### config.mk
export PLATFORM = ihp-sg13g2
export DESIGN_NAME = pipe_frame_dispatcher
export DESIGN_NICKNAME = d
export VERILOG_FILES = /design/src/rtl/pipe_frame_pkg.sv /design/src/rtl/pipe_idle_timer.sv /design/src/rtl/pipe_frame_dispatcher.sv
export SDC_FILE = /design/constraint.sdc
export NUM_CORES = 1
export LEC_CHECK = 0
export ABC_CLOCK_PERIOD_IN_PS = 3010
export BUFFER_PORTS_ARGS = -buffer_cell sg13g2_buf_2
export CORE_UTILIZATION = 52
export DETAILED_ROUTE_END_ITERATION = 8
export PLACE_DENSITY = 0.76
export SETUP_SLACK_MARGIN = 0.2
export SLEW_MARGIN = 0
export SYNTH_ARGS = -nofsm -noshare
export SYNTH_HDL_FRONTEND = slang
export SYNTH_SLANG_ARGS = --single-unit
### constraint.sdc
create_clock -name CLK -period 3.01 [get_ports CLK]
set_input_delay 0.1505 -clock CLK [delete_from_list [all_inputs] [get_ports CLK]]
set_output_delay 0.1505 -clock CLK [all_outputs]
set_load 0.02 [all_outputs]
### src/rtl/pipe_frame_pkg.sv
// Shared types and constants for the pipe frame dispatcher.
// Frame layout: {channel, length} header, then `length` payload bytes.
package pipe_frame_pkg;

  typedef enum logic [1:0] {HDR_CH, HDR_LEN, PAYLOAD, DROP} state_e;

  localparam int unsigned HDR_BYTES = 2;
  localparam int unsigned LEN_W     = 8;

endpackage

### src/rtl/pipe_idle_timer.sv
// Idle-cycle counter: counts enabled cycles and pulses expire on the TIMEOUT-th one.
// A TIMEOUT of zero never expires.
module pipe_idle_timer #(
  parameter int unsigned TIMEOUT = 4096
) (
  input  logic CLK,
  input  logic RST_N,
  input  logic clr,
  input  logic en,
  output logic expire
);

  localparam int unsigned TW = (TIMEOUT > 1) ? $clog2(TIMEOUT) : 1;
  localparam logic [TW-1:0] LAST = TW'(TIMEOUT - 1);

  logic [TW-1:0] cnt_q, cnt_d;

  assign expire = (TIMEOUT != 0) && en && (cnt_q == LAST);

  always_comb begin
    cnt_d = cnt_q;
    if (clr || expire) begin
      cnt_d = '0;
    end else if (en) begin
      cnt_d = cnt_q + 1'b1;
    end
  end

  always_ff @(posedge CLK or negedge RST_N) begin
    if (!RST_N) begin
      cnt_q <= '0;
    end else begin
      cnt_q <= cnt_d;
    end
  end

endmodule

### src/rtl/pipe_frame_dispatcher.sv
// Parses {channel, length, payload...} frames from the byte pipe and steers payload
// bytes to one of NCH consumers through a single-stage output register.
module pipe_frame_dispatcher
  import pipe_frame_pkg::*;
#(
  parameter int unsigned NCH     = 4,
  parameter int unsigned TIMEOUT = 4096,
  parameter int unsigned CNT_W   = 16
) (
  input  logic             CLK,
  input  logic             RST_N,
  input  logic             pipe_rdy,
  input  logic [7:0]       pipe_data,
  output logic             pipe_en,
  output logic [7:0]       out_data,
  output logic [NCH-1:0]   out_valid,
  output logic             out_last,
  input  logic [NCH-1:0]   out_ready,
  output logic             busy,
  output logic [CNT_W-1:0] frame_cnt,
  output logic [CNT_W-1:0] err_cnt
);

  localparam int unsigned CW = (NCH > 1) ? $clog2(NCH) : 1;

  state_e           state_q, state_d;
  logic [LEN_W-1:0] ch_q, ch_d;
  logic [LEN_W-1:0] rem_q, rem_d;
  logic             oreg_v_q;
  logic [7:0]       oreg_data_q;
  logic             oreg_last_q;
  logic [CW-1:0]    ch_o_q;
  logic [CNT_W-1:0] frame_cnt_q, err_cnt_q;

  logic bad, load, frame_inc, err_inc, expire, timer_en, timer_clr;

  // Full 8-bit compare, so any nonzero bit above CW also marks the frame bad.
  assign bad = 32'(ch_q) >= NCH;

  // Gated by RST_N so the pipe is never drained while the block is held in reset.
  always_comb begin
    pipe_en = 1'b0;
    if (RST_N) begin
      if (state_q == PAYLOAD) begin
        pipe_en = pipe_rdy & (~oreg_v_q | out_ready[ch_o_q]);
      end else begin
        pipe_en = pipe_rdy;
      end
    end
  end

  always_comb begin
    state_d   = state_q;
    ch_d      = ch_q;
    rem_d     = rem_q;
    load      = 1'b0;
    frame_inc = 1'b0;
    err_inc   = 1'b0;
    unique case (state_q)
      HDR_CH: begin
        if (pipe_en) begin
          ch_d    = pipe_data;
          state_d = HDR_LEN;
        end
      end
      HDR_LEN: begin
        if (pipe_en) begin
          rem_d = pipe_data;
          if (pipe_data == '0) begin
            err_inc   = bad;
            frame_inc = ~bad;
            state_d   = HDR_CH;
          end else begin
            state_d = bad ? DROP : PAYLOAD;
          end
        end
      end
      PAYLOAD: begin
        if (pipe_en) begin
          load  = 1'b1;
          rem_d = rem_q - 1'b1;
          if (rem_q == LEN_W'(1)) begin
            frame_inc = 1'b1;
            state_d   = HDR_CH;
          end
        end
      end
      DROP: begin
        if (pipe_en) begin
          rem_d = rem_q - 1'b1;
          if (rem_q == LEN_W'(1)) begin
            err_inc = 1'b1;
            state_d = HDR_CH;
          end
        end
      end
      default: state_d = HDR_CH;
    endcase
    if (expire) begin
      err_inc = 1'b1;
      state_d = HDR_CH;
    end
  end

  assign timer_en  = (state_q != HDR_CH) && !pipe_en;
  assign timer_clr = (state_q == HDR_CH) || pipe_en;

  pipe_idle_timer #(
    .TIMEOUT(TIMEOUT)
  ) u_idle_timer (
    .CLK   (CLK),
    .RST_N (RST_N),
    .clr   (timer_clr),
    .en    (timer_en),
    .expire(expire)
  );

  always_ff @(posedge CLK or negedge RST_N) begin
    if (!RST_N) begin
      state_q <= HDR_CH;
      ch_q    <= '0;
      rem_q   <= '0;
    end else begin
      state_q <= state_d;
      ch_q    <= ch_d;
      rem_q   <= rem_d;
    end
  end

  // ch_o is captured with the byte so a following header cannot retarget it.
  always_ff @(posedge CLK or negedge RST_N) begin
    if (!RST_N) begin
      oreg_v_q    <= 1'b0;
      oreg_data_q <= '0;
      oreg_last_q <= 1'b0;
      ch_o_q      <= '0;
    end else if (load) begin
      oreg_v_q    <= 1'b1;
      oreg_data_q <= pipe_data;
      oreg_last_q <= (rem_q == LEN_W'(1));
      ch_o_q      <= ch_q[CW-1:0];
    end else if (oreg_v_q && out_ready[ch_o_q]) begin
      oreg_v_q <= 1'b0;
    end
  end

  always_ff @(posedge CLK or negedge RST_N) begin
    if (!RST_N) begin
      frame_cnt_q <= '0;
      err_cnt_q   <= '0;
    end else begin
      if (frame_inc && (frame_cnt_q != '1)) frame_cnt_q <= frame_cnt_q + 1'b1;
      if (err_inc && (err_cnt_q != '1))     err_cnt_q   <= err_cnt_q + 1'b1;
    end
  end

  assign out_data  = oreg_data_q;
  assign out_last  = oreg_v_q & oreg_last_q;
  assign out_valid = oreg_v_q ? (NCH'(1) << ch_o_q) : '0;
  assign busy      = (state_q != HDR_CH) || oreg_v_q;
  assign frame_cnt = frame_cnt_q;
  assign err_cnt   = err_cnt_q;

endmodule

==> metrics.txt, run 1 <==
violations in the final reports max-fanout violations; leak pwr 341 nW; antenna diode count 0; number of hold buffers added after cts 0; pins over their fanout limit 1; number of vias after detailed routing 2838; Clock Skew 3.05 ps; count of boundary I/O pins slightly above 60; filler-free cell count of the finished design roughly 450; post-synthesis average cell area 18.7 um2; Placer Congestion 0.525; result of the run finished, violations left; largest driver fanout on the critical path 8; Distinct cells, synth 30; worst vdd ir 4010 uV; number of clock buffers inserted by TritonCTS 17; count of cells resized by post-cts repair 0; HP Class input port to asynchronous set/reset pin; final setup fails 0; per-cell via count in the routed design around 6.3; DRT Wirelength 11700 um; number of synthesis warnings 1; floorplan die width roughly 150 um; total power divided by cell area 376 nW/um2; Metal3 Routed Length 5220 um; Post-DP HPWL 9090 um; Fmax achieved 579 MHz; post-route total power 2.86 mW; nets@finish 458; WP data arrival 1940 ps; Tot GR Track Use 7.70%; Num Clock Sinks 74; share of the clock period used by the worst path 57.4%; sum of negative setup slack 0 ps; Max-cap violations 0; number of synthesized register bits 74; Metal4 layer wire length in the routed design 286 um; clock tree from TritonCTS built; # DRC 0; min cycle time layout 1730 ps; full die area 21800 um2; maximum number of pins on one net before global-route repair 17; number of antenna violations at the first check in global routing 0; Synthesized Nets about 370; Final Hold Viols 0; well tap count 0; routed length on Metal2 6200 um; Netlist Area Pre-Place around 6600 um2; largest buffer count on any clock path 2; worst rel slew slack between 80% and 90%; required time at the worst-slack endpoint 3220 ps; CTS root buf buf_4; total core area 12300 um2; vertical extent of the die 148 um; remaining antenna violation count after routing 0; first-pass GRT wire length 19100 um; number of cells on the worst reg-to-reg path 7; area taken by flip-flops and latches 3630 um2; # Post-CTS Setup Buffers 0; total number of H-tree levels 4; endpoint class of the critical path register; fraction of the yosys area taken by sequential cells 54.8%; multi-input gate area in the final layout roughly 2700 um2; transition time at the pin with the least slew margin 390 ps; fraction of layout cells with a size suffix above 1 18.6%; WL per Instance 26.2 um; synthesis-to-finish area growth 15.0%; clock latency on the worst-skew pair 330 ps; total congestion overflow after global routing 0; DRT Pass-1 Iters 4; fill count 612; Iteration-0 DRC Markers 152; synthesized instance count 353; initial cell density of the core 53.7%; worst setup path category register to register; Critical Path Source Type register; setup repair after global routing missed its margin false; number of max-slew violations in the final report 0; hold slack between 30 and 40 ps; clock slew at the register clock pins of the worst setup and hold paths roughly 30 ps; Cell Rows 29; # placed instances 424; number of port buffers 61; vias in the first global route 3039
## synth_stat cells
master | count | area, um2
buf_8 | 3 | 70.8
buf_1 | 6 | 43.5
nand2b_1 | 6 | 54.4
a22oi_1 | 5 | 54.2
nand2_1 | 17 | 123
nor3_1 | 7 | 63.5
nor4_1 | 5 | 54.4
nor4_2 | 1 | 21.8
and3_2 | 2 | 25.4
a21o_1 | 5 | 63.5
nand4_1 | 25 | 272
nor2b_1 | 4 | 36.3
and2_1 | 15 | 136
nand3_1 | 22 | 200
xnor2_1 | 29 | 421
mux2_1 | 22 | 399
inv_1 | 13 | 70.8
and3_1 | 2 | 25.4
xor2_1 | 8 | 116
or2_1 | 3 | 27.2
buf_2 | 6 | 54.4
dfrbpq_1 | 74 | 3630
or3_1 | 2 | 25.4
nand2_2 | 1 | 10.9
and4_1 | 6 | 87.1
nor2b_2 | 1 | 12.7
o21ai_1 | 19 | 172
nor2_1 | 33 | 240
a221oi_1 | 1 | 14.5
a21oi_1 | 10 | 90.7
## layout by cell type (no fill, tap or decap), types with 3 or more instances in the layout
cell / instances
dfrbpq_1: 74
and2_1: 15
nor2_1: 33
xor2_1: 8
a21o_1: 5
xnor2_1: 29
buf_1: 25
or2_1: 3
nand2b_1: 6
o21ai_1: 19
buf_8: 16
nor4_1: 5
nand4_1: 25
nand3_1: 22
inv_1: 19
nor2b_1: 4
and4_1: 6
mux2_1: 22
nor3_1: 7
nand2_1: 17
a22oi_1: 5
a21oi_1: 10
buf_2: 61
## flip-flops by register name, indices dropped and copies added (netlist names)
register	flops
ch_o_q	2
ch_q	8
err_cnt	16
frame_cnt	16
oreg_last_q	1
oreg_v_q	1
out_data	8
rem_q	8
state_q	2
u_idle_timer.cnt_q	12
## per-layer routing
metal / part of all wire (%) / up-vias / global-route usage, %
Metal2: 53 / 1301 / 19.3
Metal5: 0.026 / - / 0
Metal1: - / 1479 / -
Metal4: 2.4 / 2 / 0.127
Metal3: 45 / 56 / 12.2
## final timing paths
| check | from | end | slack, ps |
|---|---|---|---|
| setup reg to reg | ch_o_q[0] | frame_cnt[5] | 1280 |
| min in group CLK | pipe_data[2] | out_data[2] | 40 |
| hold reg to reg | ch_q[2] | ch_q[2] | 290 |
| max in group asynchronous | RST_N | u_idle_timer.cnt_q[7] | 2060 |
| hold / removal | RST_N | err_cnt[2] | 40 |
| setup / recovery | ch_o_q[0] | frame_cnt[5] | 1280 |
## cell families after synthesis
group,count (synthesis),synth area share (%)
DFF,74,54.8
and+or+nand+nor,152,21.4
xor gates and xnor gates,37,8.12
AOI/OAI and AO/OA,40,5.98
muxes,22,6.04
buffers and inverters,28,3.62
## area by class of cell
cell class                 count  area share (%)
clock buffer                  17            5.16
clock inverter                 6           0.430
inverter                      13           0.931
multi-input combinational    251            36.1
sequential                    74            47.7
timing repair buffer          86            9.67
## per-stage QoR
step / worst slack, ps / cell area (um2) / utilization (%)
floorplan: 1720 / 6610 / -
global placement: 1340 / 7180 / 58.3
detailed placement: 1270 / 7180 / 58.3
CTS: 1280 / 7600 / 61.7
global route: 1130 / 7600 / 61.7
finish: 1280 / 7600 / 61.7
## power by group
part	switching (mW)	internal (mW)	total, mW
registers	0.101	1.61	1.71
logic	0.275	0.213	0.488
clock network	0.257	0.406	0.663
total	0.633	2.23	2.86
## critical path, cell delays in order, from the launching register on
cell	delay, ps
dfrbpq_1	230
mux2_1	180
nor2_1	80
nor4_2	360
a21o_1	290
buf_1	190
nand4_1	160
xnor2_1	110
Note: power is estimated with default switching activity, not from simulation.
==> run 2: changes to the inputs <==
--- a/config.mk
+++ b/config.mk
@@ -5,11 +5,12 @@
 export SDC_FILE = /design/constraint.sdc
 export NUM_CORES = 1
 export LEC_CHECK = 0
-export ABC_CLOCK_PERIOD_IN_PS = 3010
+export ABC_AREA = 1
+export ABC_CLOCK_PERIOD_IN_PS = 1450
 export BUFFER_PORTS_ARGS = -buffer_cell sg13g2_buf_2
 export CORE_UTILIZATION = 52
 export DETAILED_ROUTE_END_ITERATION = 8
-export PLACE_DENSITY = 0.76
+export PLACE_DENSITY = 0.78
 export SETUP_SLACK_MARGIN = 0.2
 export SLEW_MARGIN = 0
 export SYNTH_ARGS = -nofsm -noshare
==> constraint.sdc (replaced) <==
create_clock -name CLK -period 1.45 [get_ports CLK]
set_input_delay 0.0725 -clock CLK [delete_from_list [all_inputs] [get_ports CLK]]
set_output_delay 0.0725 -clock CLK [all_outputs]
set_load 0.02 [all_outputs]
==> run 2 against run 1 <==
Compared with the run above: fmax up 13%; the run ends with max-fanout violations, negative setup slack unresolved; register-to-register slack worse by 1400 ps; total power rose by 120%; setup slack got worse by 1400 ps; flip-flop and latch count is the same; highest routed layer unchanged.
==> metrics.txt, run 2 <==
share of the clock period used by the worst path 106% (+48 points); setup repair after global routing missed its margin true; number of port buffers 61 (unchanged); utilization after layout 75.5% (+14 points); Distinct cells, synth 26 (-13%); Synth area leader dfrbpq_1; worst vdd ir 7630 uV (+90%); clock latency on the worst-skew pair 330 ps (about the same); fraction of the yosys area taken by sequential cells 51.6% (-3.2 points); worst setup path category register to register; largest cells by area after synthesis dfrbpq_1 52%, nand2_1 10%, nand3_1 5.3%; WP data arrival 1740 ps (-200 ps); number of max-slew violations in the final report 0 (unchanged); Metal3 usage in global routing 12.3% (+0.11 points); most frequent cells in the layout 106 x buf_1, 81 x buf_2, 63 x nand2_2, 62 x dfrbpq_1, 60 x nand2_1; synthesis-to-finish area growth 41.0%; CTS root buf buf_4; clock slew at the register clock pins of the worst setup and hold paths 30 ps (about the same); number of clock buffers inserted by TritonCTS 17 (unchanged); Metal3 Routed Length 6160 um (+18%); final worst slack -81.9 ps (-1370 ps); fraction of layout cells with a size suffix above 1 36.2% (+18 points); # DRC 0 (unchanged); GR Util Metal4 0.238% (+0.11 points); required time at the worst-slack endpoint 1660 ps (-1560 ps); well tap count 0 (unchanged); Placer Congestion 0.510 (-2.9%); Tot GR Track Use 8.81% (+1.1 points); first-pass GRT wire length 23800 um (+25%); Critical Path Slowest Stage Cell dfrbpq_2; transition time at the pin with the least slew margin 237 ps (-153 ps); xor and xnor fraction of the mapped netlist area 2.69% (-5.4 points); Max-cap violations 0 (unchanged); vias in the first global route 3880 (+28%); Metal4 layer wire length in the routed design 1190 um (+320%); Critical Path Source Type register; clock tree from TritonCTS built; post-route total power 6.39 mW (+120%); endpoint class of the critical path register; Cell Rows 30 (+3.4%); placement-stage cell area 8020 um2 (+12%); number of vias after detailed routing 4198 (+48%); total number of H-tree levels 4 (unchanged); HP Class input port to register; most frequently used cell type in the post-synthesis netlist nand2_1; floorplan die width 151 um (+2.4%); ordered list of cells on the worst path nand2_2 > nor2b_2 > nand2_2 > nor2b_2 > nand4_1 > nor3_2 > nand4_1 > buf_1 > buf_2 > inv_2 > nand2_2 > nand2_2 > nand2_2 > nand2_1; synthesized instance count 475 (+35%); antenna diode count 0 (unchanged); Most Frequent Cell on Critical Path nand2_2; # placed instances 588 (+39%); largest driver fanout on the critical path 3 (-5); Metal2 Use GR 24.2% (+4.9 points); Netlist Area Pre-Place 7030 um2 (+6.3%); hold slack 25.0 ps (-12.3 ps); per-cell via count in the routed design 6.01 (-5.4%); min cycle time layout 1530 ps (-195 ps); pins over their fanout limit 1 (unchanged); Synthesized Nets 490 (+33%); Iteration-0 DRC Markers 338 (+120%); total congestion overflow after global routing 0 (unchanged); initial cell density of the core 53.6% (-0.14 points); fill count 522 (-15%); worst slack at placement -84.3 ps (-1350 ps); area fraction in compound gates after synthesis 7.05% (+1.1 points); total core area 13100 um2 (+6.5%); dominant combinational cell family by area after synthesis simple AND/OR/NAND/NOR gates; full die area 22900 um2 (+4.8%); Yosys top cell area share 51.6% (-3.2 points); Post-DP HPWL 10200 um (+12%); leak pwr 287 nW (-16%); Top Usage Layer GRT Metal2; post-layout instance area 9900 um2 (+30%); filler-free cell count of the finished design 699 (+56%); most common cell after layout, fill and taps aside buf_1; sum of negative setup slack -933 ps (-933 ps); result of the run finished, violations left; WL per Instance 23.7 um (-9.6%); worst rel slew slack 90.5% (+6.1 points); final setup fails 18 (+18); most common library cells after synthesis 99 x nand2_1, 74 x dfrbpq_1, 61 x inv_1; Fmax achieved 653 MHz (+13%); number of synthesis warnings 1 (unchanged); violations in the final reports max-fanout violations, negative setup slack; DRT Pass-1 Iters 5 (+1); maximum number of pins on one net before global-route repair 17 (unchanged); total power divided by cell area 645 nW/um2 (+71%); number of antenna violations at the first check in global routing 0 (unchanged); DRT Wirelength 16600 um (+41%); count of boundary I/O pins 62 (unchanged); Num Clock Sinks 74 (unchanged); CP max stage delay 200 ps (-160 ps); largest buffer count on any clock path 2 (unchanged); Synth Flop Type dfrbpq_1; post-synthesis average cell area 14.8 um2 (-21%); share of synthesized area spent on multiplexers 0.517% (-5.5 points); vertical extent of the die 151 um (+2.4%); Simple-Gate Fraction of Synth Area 31.7% (+10 points); routed length on Metal2 9160 um (+48%); Final Hold Viols 0 (unchanged); nets@finish 701 (+53%); Clock Skew 5.25 ps (+2.20 ps); number of synthesized register bits 74 (unchanged); remaining antenna violation count after routing 0 (unchanged); kind of cell with the highest combined delay on the critical path simple AND/OR/NAND/NOR gates; WP buf/inv 3 (+2)
-- run 2: cell types whose count changed after synthesis, sizes merged, moves of 8 or more --
cell,change
a21oi,+8
and2,-13
inv,+48
mux2,-20
nand2,+105
nand3,+19
nand4,-15
nor3,+21
o21ai,+10
xnor2,-21
-- run 2: area by class of cell --
type | count | area, um2 | area share, %
Clock inverter | 6 | 32.7 | 0.330
Clock buffer | 26 | 457 | 4.62
Timing Repair Buffer | 205 | 2100 | 21.2
Sequential cell | 74 | 3650 | 36.8
Inverter | 61 | 352 | 3.55
Multi-Input combinational cell | 327 | 3310 | 33.5
-- run 2: power by group --
group	internal (mW)	switching, mW
combinational	0.578	0.807
sequential	3.32	0.191
clock	0.912	0.573
total	4.82	1.57
-- run 2: layer usage --
metal / vias to the layer above / part of all wire (%)
Metal5: - / 0.24
Metal2: 1942 / 55
Metal4: 7 / 7.2
Metal3: 211 / 37
Metal1: 2038 / -
-- run 2: what timing repair did --
action                                 CTS  global route
endpoints found under the hold margin   11             0
hold buffers                             6             0
gates resized for setup                 57            90
setup endpoints to repair               55            71
setup buffers                           46            27
pin swaps                               23            36
-- run 2: final timing paths --
path                                       start          end  slack (ps)  cells past startpoint
min reg2reg                              ch_q[6]      ch_q[6]         300                      2
max reg2reg                u_idle_timer.cnt_q[1]   state_q[1]         -80                     14
max                        u_idle_timer.cnt_q[1]   state_q[1]         -80                     14
min in group asynchronous                  RST_N  out_data[0]         110                      2
min                                 pipe_data[7]  out_data[7]          30                      4
max in group asynchronous                  RST_N  err_cnt[10]         430                      6
-- run 2: kinds of logic after synthesis --
kind of cell    after synthesis
mux                           2
compound gates               53
flops                        74
simple gates                259
xor+xnor                     13
buf+inv                      74
-- run 2: worst reg2reg max path, stage by stage (launching register included) --
cell and delay (ps):
dfrbpq_2 200, nand2_2 60, nor2b_2 80, nand2_2 70
nor2b_2 60, nand4_1 180, nor3_2 130, nand4_1 170
buf_1 120, buf_2 100, inv_2 50, nand2_2 70
nand2_2 60, nand2_2 50, nand2_1 30
==> run 3: changes to the inputs <==
--- a/config.mk
+++ b/config.mk
@@ -6,13 +6,15 @@
 export NUM_CORES = 1
 export LEC_CHECK = 0
 export ABC_AREA = 1
-export ABC_CLOCK_PERIOD_IN_PS = 1450
+export ABC_CLOCK_PERIOD_IN_PS = 2000
 export BUFFER_PORTS_ARGS = -buffer_cell sg13g2_buf_2
+export CORE_ASPECT_RATIO = 0.5
 export CORE_UTILIZATION = 52
 export DETAILED_ROUTE_END_ITERATION = 8
-export PLACE_DENSITY = 0.78
+export PLACE_DENSITY = 0.75
 export SETUP_SLACK_MARGIN = 0.2
 export SLEW_MARGIN = 0
 export SYNTH_ARGS = -nofsm -noshare
 export SYNTH_HDL_FRONTEND = slang
+export SYNTH_HIERARCHICAL = 1
 export SYNTH_SLANG_ARGS = --single-unit
==> constraint.sdc (replaced) <==
create_clock -name CLK -period 2 [get_ports CLK]
set_input_delay 0.1 -clock CLK [delete_from_list [all_inputs] [get_ports CLK]]
set_output_delay 0.1 -clock CLK [all_outputs]
set_load 0.02 [all_outputs]
==> run 3 against run 2 <==
Compared with the run above: the flow finishes with violations (max-fanout violations); clock-buffer cell count decreased by 9; area after synthesis decreased by 1.3%; via count decreased by 21%; non-clock buffer count decreased by 83; flip-flop and latch count unchanged; combinational power decreased by 45%; synthesized cell count decreased by 2.7%; sequential share of layout area increased by 4.7 points; cell area decreased by 12%; largest power group unchanged.
==> metrics.txt, run 3 <==
switching component of the power 1.09 mW (-30%); WL per Instance 21.7 um (-8.4%); Iteration-0 DRC Markers 150 (-56%); final setup fails 0 (-18); Most Frequent Cell on Critical Path nand2_2; Distinct cells, synth 26 (unchanged); full die area 23100 um2 (+1.1%); Max-cap violations 0 (unchanged); CTS root buf buf_8; # placed instances 549 (-6.6%); count of boundary I/O pins 62 (unchanged); Synthesized Nets 477 (-2.7%); initial cell density of the core 53.7% (+0.13 points); Placer Congestion 0.458 (-10%); setup repair after global routing missed its margin true; remaining antenna violation count after routing 0 (unchanged); total congestion overflow after global routing 0 (unchanged); maximum number of pins on one net before global-route repair 17 (unchanged); DRT Pass-1 Iters 4 (-1); synthesis-to-finish area growth 26.3%; Synth Flop Type dfrbpq_1; vias in the first global route 3324 (-14%); total number of H-tree levels 4 (unchanged); CP max stage delay 210 ps (about the same); Tot GR Track Use 7.54% (-1.3 points); fraction of layout cells with a size suffix above 1 21.2% (-15 points); share of the clock period used by the worst path 88.4% (-17 points); Flop pwr share 51.3% (-3.7 points); total power divided by cell area 576 nW/um2 (-11%); Synth area leader dfrbpq_1; internal power 3.95 mW (-18%); Num Clock Sinks 74 (unchanged); first-pass GRT wire length 20300 um (-15%); filler-free cell count of the finished design 595 (-15%); most frequent cells in the layout 80 x nand2_1, 69 x dfrbpq_1, 69 x buf_2, 56 x inv_1, 55 x nand3_1; total core area 12900 um2 (-1.5%); utilization after layout 67.8% (-7.7 points); leak pwr 320 nW (+12%); fraction of the yosys area taken by sequential cells 52.3% (+0.68 points); r2r setup slk 230 ps (+310 ps); hold slack 24.1 ps (-0.891 ps); required time at the worst-slack endpoint 2180 ps (+520 ps); result of the run finished, violations left; sum of negative setup slack 0 ps (+933 ps); share of power burned in the clock network 33.7% (+10 points); clock slew at the register clock pins of the worst setup and hold paths 30 ps (about the same); largest driver fanout on the critical path 6 (+3); number of vias after detailed routing 3315 (-21%); Clock Skew 19.8 ps (+14.5 ps); min cycle time layout 1770 ps (+236 ps); number of synthesis warnings 4 (+3); Critical Path Slowest Stage Cell dfrbpq_2; clock tree from TritonCTS built; post-synthesis average cell area 15.0 um2 (+1.5%); antenna diode count 0 (unchanged); Critical Path Source Type register; nets@finish 606 (-14%); Fmax achieved 566 MHz (-13%); per-cell via count in the routed design 5.57 (-7.2%); fill count 609 (+17%); largest cells by area after synthesis dfrbpq_1 52%, nand2_1 9.2%, nand3_1 7.2%; Netlist Area Pre-Place 6930 um2 (-1.3%); worst slack at placement 12.1 ps (+96.4 ps); HP Class input port to asynchronous set/reset pin; vertical extent of the die 117 um (-23%); well tap count 0 (unchanged); DRT Wirelength 12900 um (-22%); endpoint class of the critical path register; number of clock buffers inserted by TritonCTS 17 (unchanged); number of port buffers 61 (unchanged); ordered list of cells on the worst path inv_4 > nand3_1 > nor2b_2 > nand2_2 > nor2b_2 > nand2b_2 > inv_4 > nor2_2 > nand2_2 > or2_1 > nor3_2 > nand3_1 > inv_1 > inv_2 > nand2_2 > nand2_2 > buf_2 > nand3_1 > nand2_1; WP data arrival 1950 ps (+210 ps); transition time at the pin with the least slew margin 316 ps (+78.3 ps); number of hold buffers added after cts 0 (-6); largest buffer count on any clock path 2 (unchanged); worst setup path category register to register; violations in the final reports max-fanout violations; pins over their fanout limit 1 (unchanged); # DRC 0 (unchanged); floorplan die width 198 um (+31%); Comb pwr share 15.0% (-6.7 points); number of max-slew violations in the final report 0 (unchanged); Final Hold Viols 0 (unchanged); number of synthesized register bits 74 (unchanged); most common cell after layout, fill and taps aside nand2_1; synthesized instance count 462 (-2.7%); Sw Share 21.7% (-2.9 points); clock latency on the worst-skew pair 300 ps (-30 ps); Cell Rows 21 (-30%); number of antenna violations at the first check in global routing 0 (unchanged); final worst slack 232 ps (+314 ps); most frequently used cell type in the post-synthesis netlist nand2_1; most common library cells after synthesis 88 x nand2_1, 74 x dfrbpq_1, 55 x nand3_1; Post-DP HPWL 9580 um (-6.3%); worst vdd ir 13600 uV (+78%); Yosys top cell area share 52.3% (+0.68 points); worst rel slew slack 87.4% (-3.1 points)
run 3: per-stage QoR:
step	cell area, um2	power (mW)
floorplan	6970	3.05
global placement	7670	3.29
detailed placement	7670	3.30
CTS	8520	5.03
global route	8760	5.25
finish	8760	5.04
run 3: logic make-up (layout without fill, tap and decap cells):
family	Yosys count	after routing	synth area share, %
xor+xnor	26	26	5.44
compound gates	58	58	7.74
mux	1	1	0.262
buf+inv	66	199	5.78
simple gates	237	237	28.5
flops	74	74	52.3
run 3: power by group through the flow:
| stage | clock (mW) | sequential, mW | combinational, mW |
|---|---|---|---|
| finish | 1.70 | 2.59 | 0.758 |
| global route | 1.78 | 2.61 | 0.859 |
| CTS | 1.72 | 2.58 | 0.724 |
| detailed placement | 0 | 2.59 | 0.714 |
| global placement | 0 | 2.58 | 0.701 |
| floorplan | 0 | 2.60 | 0.445 |
run 3: final cells by class:
cell class                 instances  area [um2]  area share (%)
sequential                        74        3630            41.5
multi-input combinational        322        2980            34.0
timing repair buffer             122        1060            12.1
clock buffer                      17         749            8.55
inverter                          54         312            3.56
clock inverter                     6        32.7           0.373
run 3: critical path, delay by kind of cell, from the launching register on:
| family | cells | cell delay [ps] |
|---|---|---|
| and+or+nand+nor | 14 | 1130 |
| buffers and inverters | 5 | 300 |
| DFF | 1 | 210 |
run 3: metal layers:
metal / wire length (um) / track usage [%]
Metal3: 5780 / 12.6
Metal5: 0 / 0
Metal4: 202 / 0
Metal2: 6920 / 18.1
run 3: final timing paths:
path / startpoint / cells past startpoint / endpoint
min: RST_N / 1 / frame_cnt[10]
max: ch_o_q[0] / 19 / err_cnt[6]
max reg2reg: ch_o_q[0] / 19 / err_cnt[6]
max in group asynchronous: RST_N / 4 / out_data[0]
min reg2reg: out_data[1] / 2 / out_data[1]
min in group CLK: pipe_data[4] / 3 / ch_q[4]
run 3: timing repair:
item | 4_1_cts | 5_1_grt
setup buffers | 4 | 19
gates cloned | 0 | 0
pin swaps | 4 | 8
resized for setup | 14 | 22
setup endpoints to repair | 29 | 38
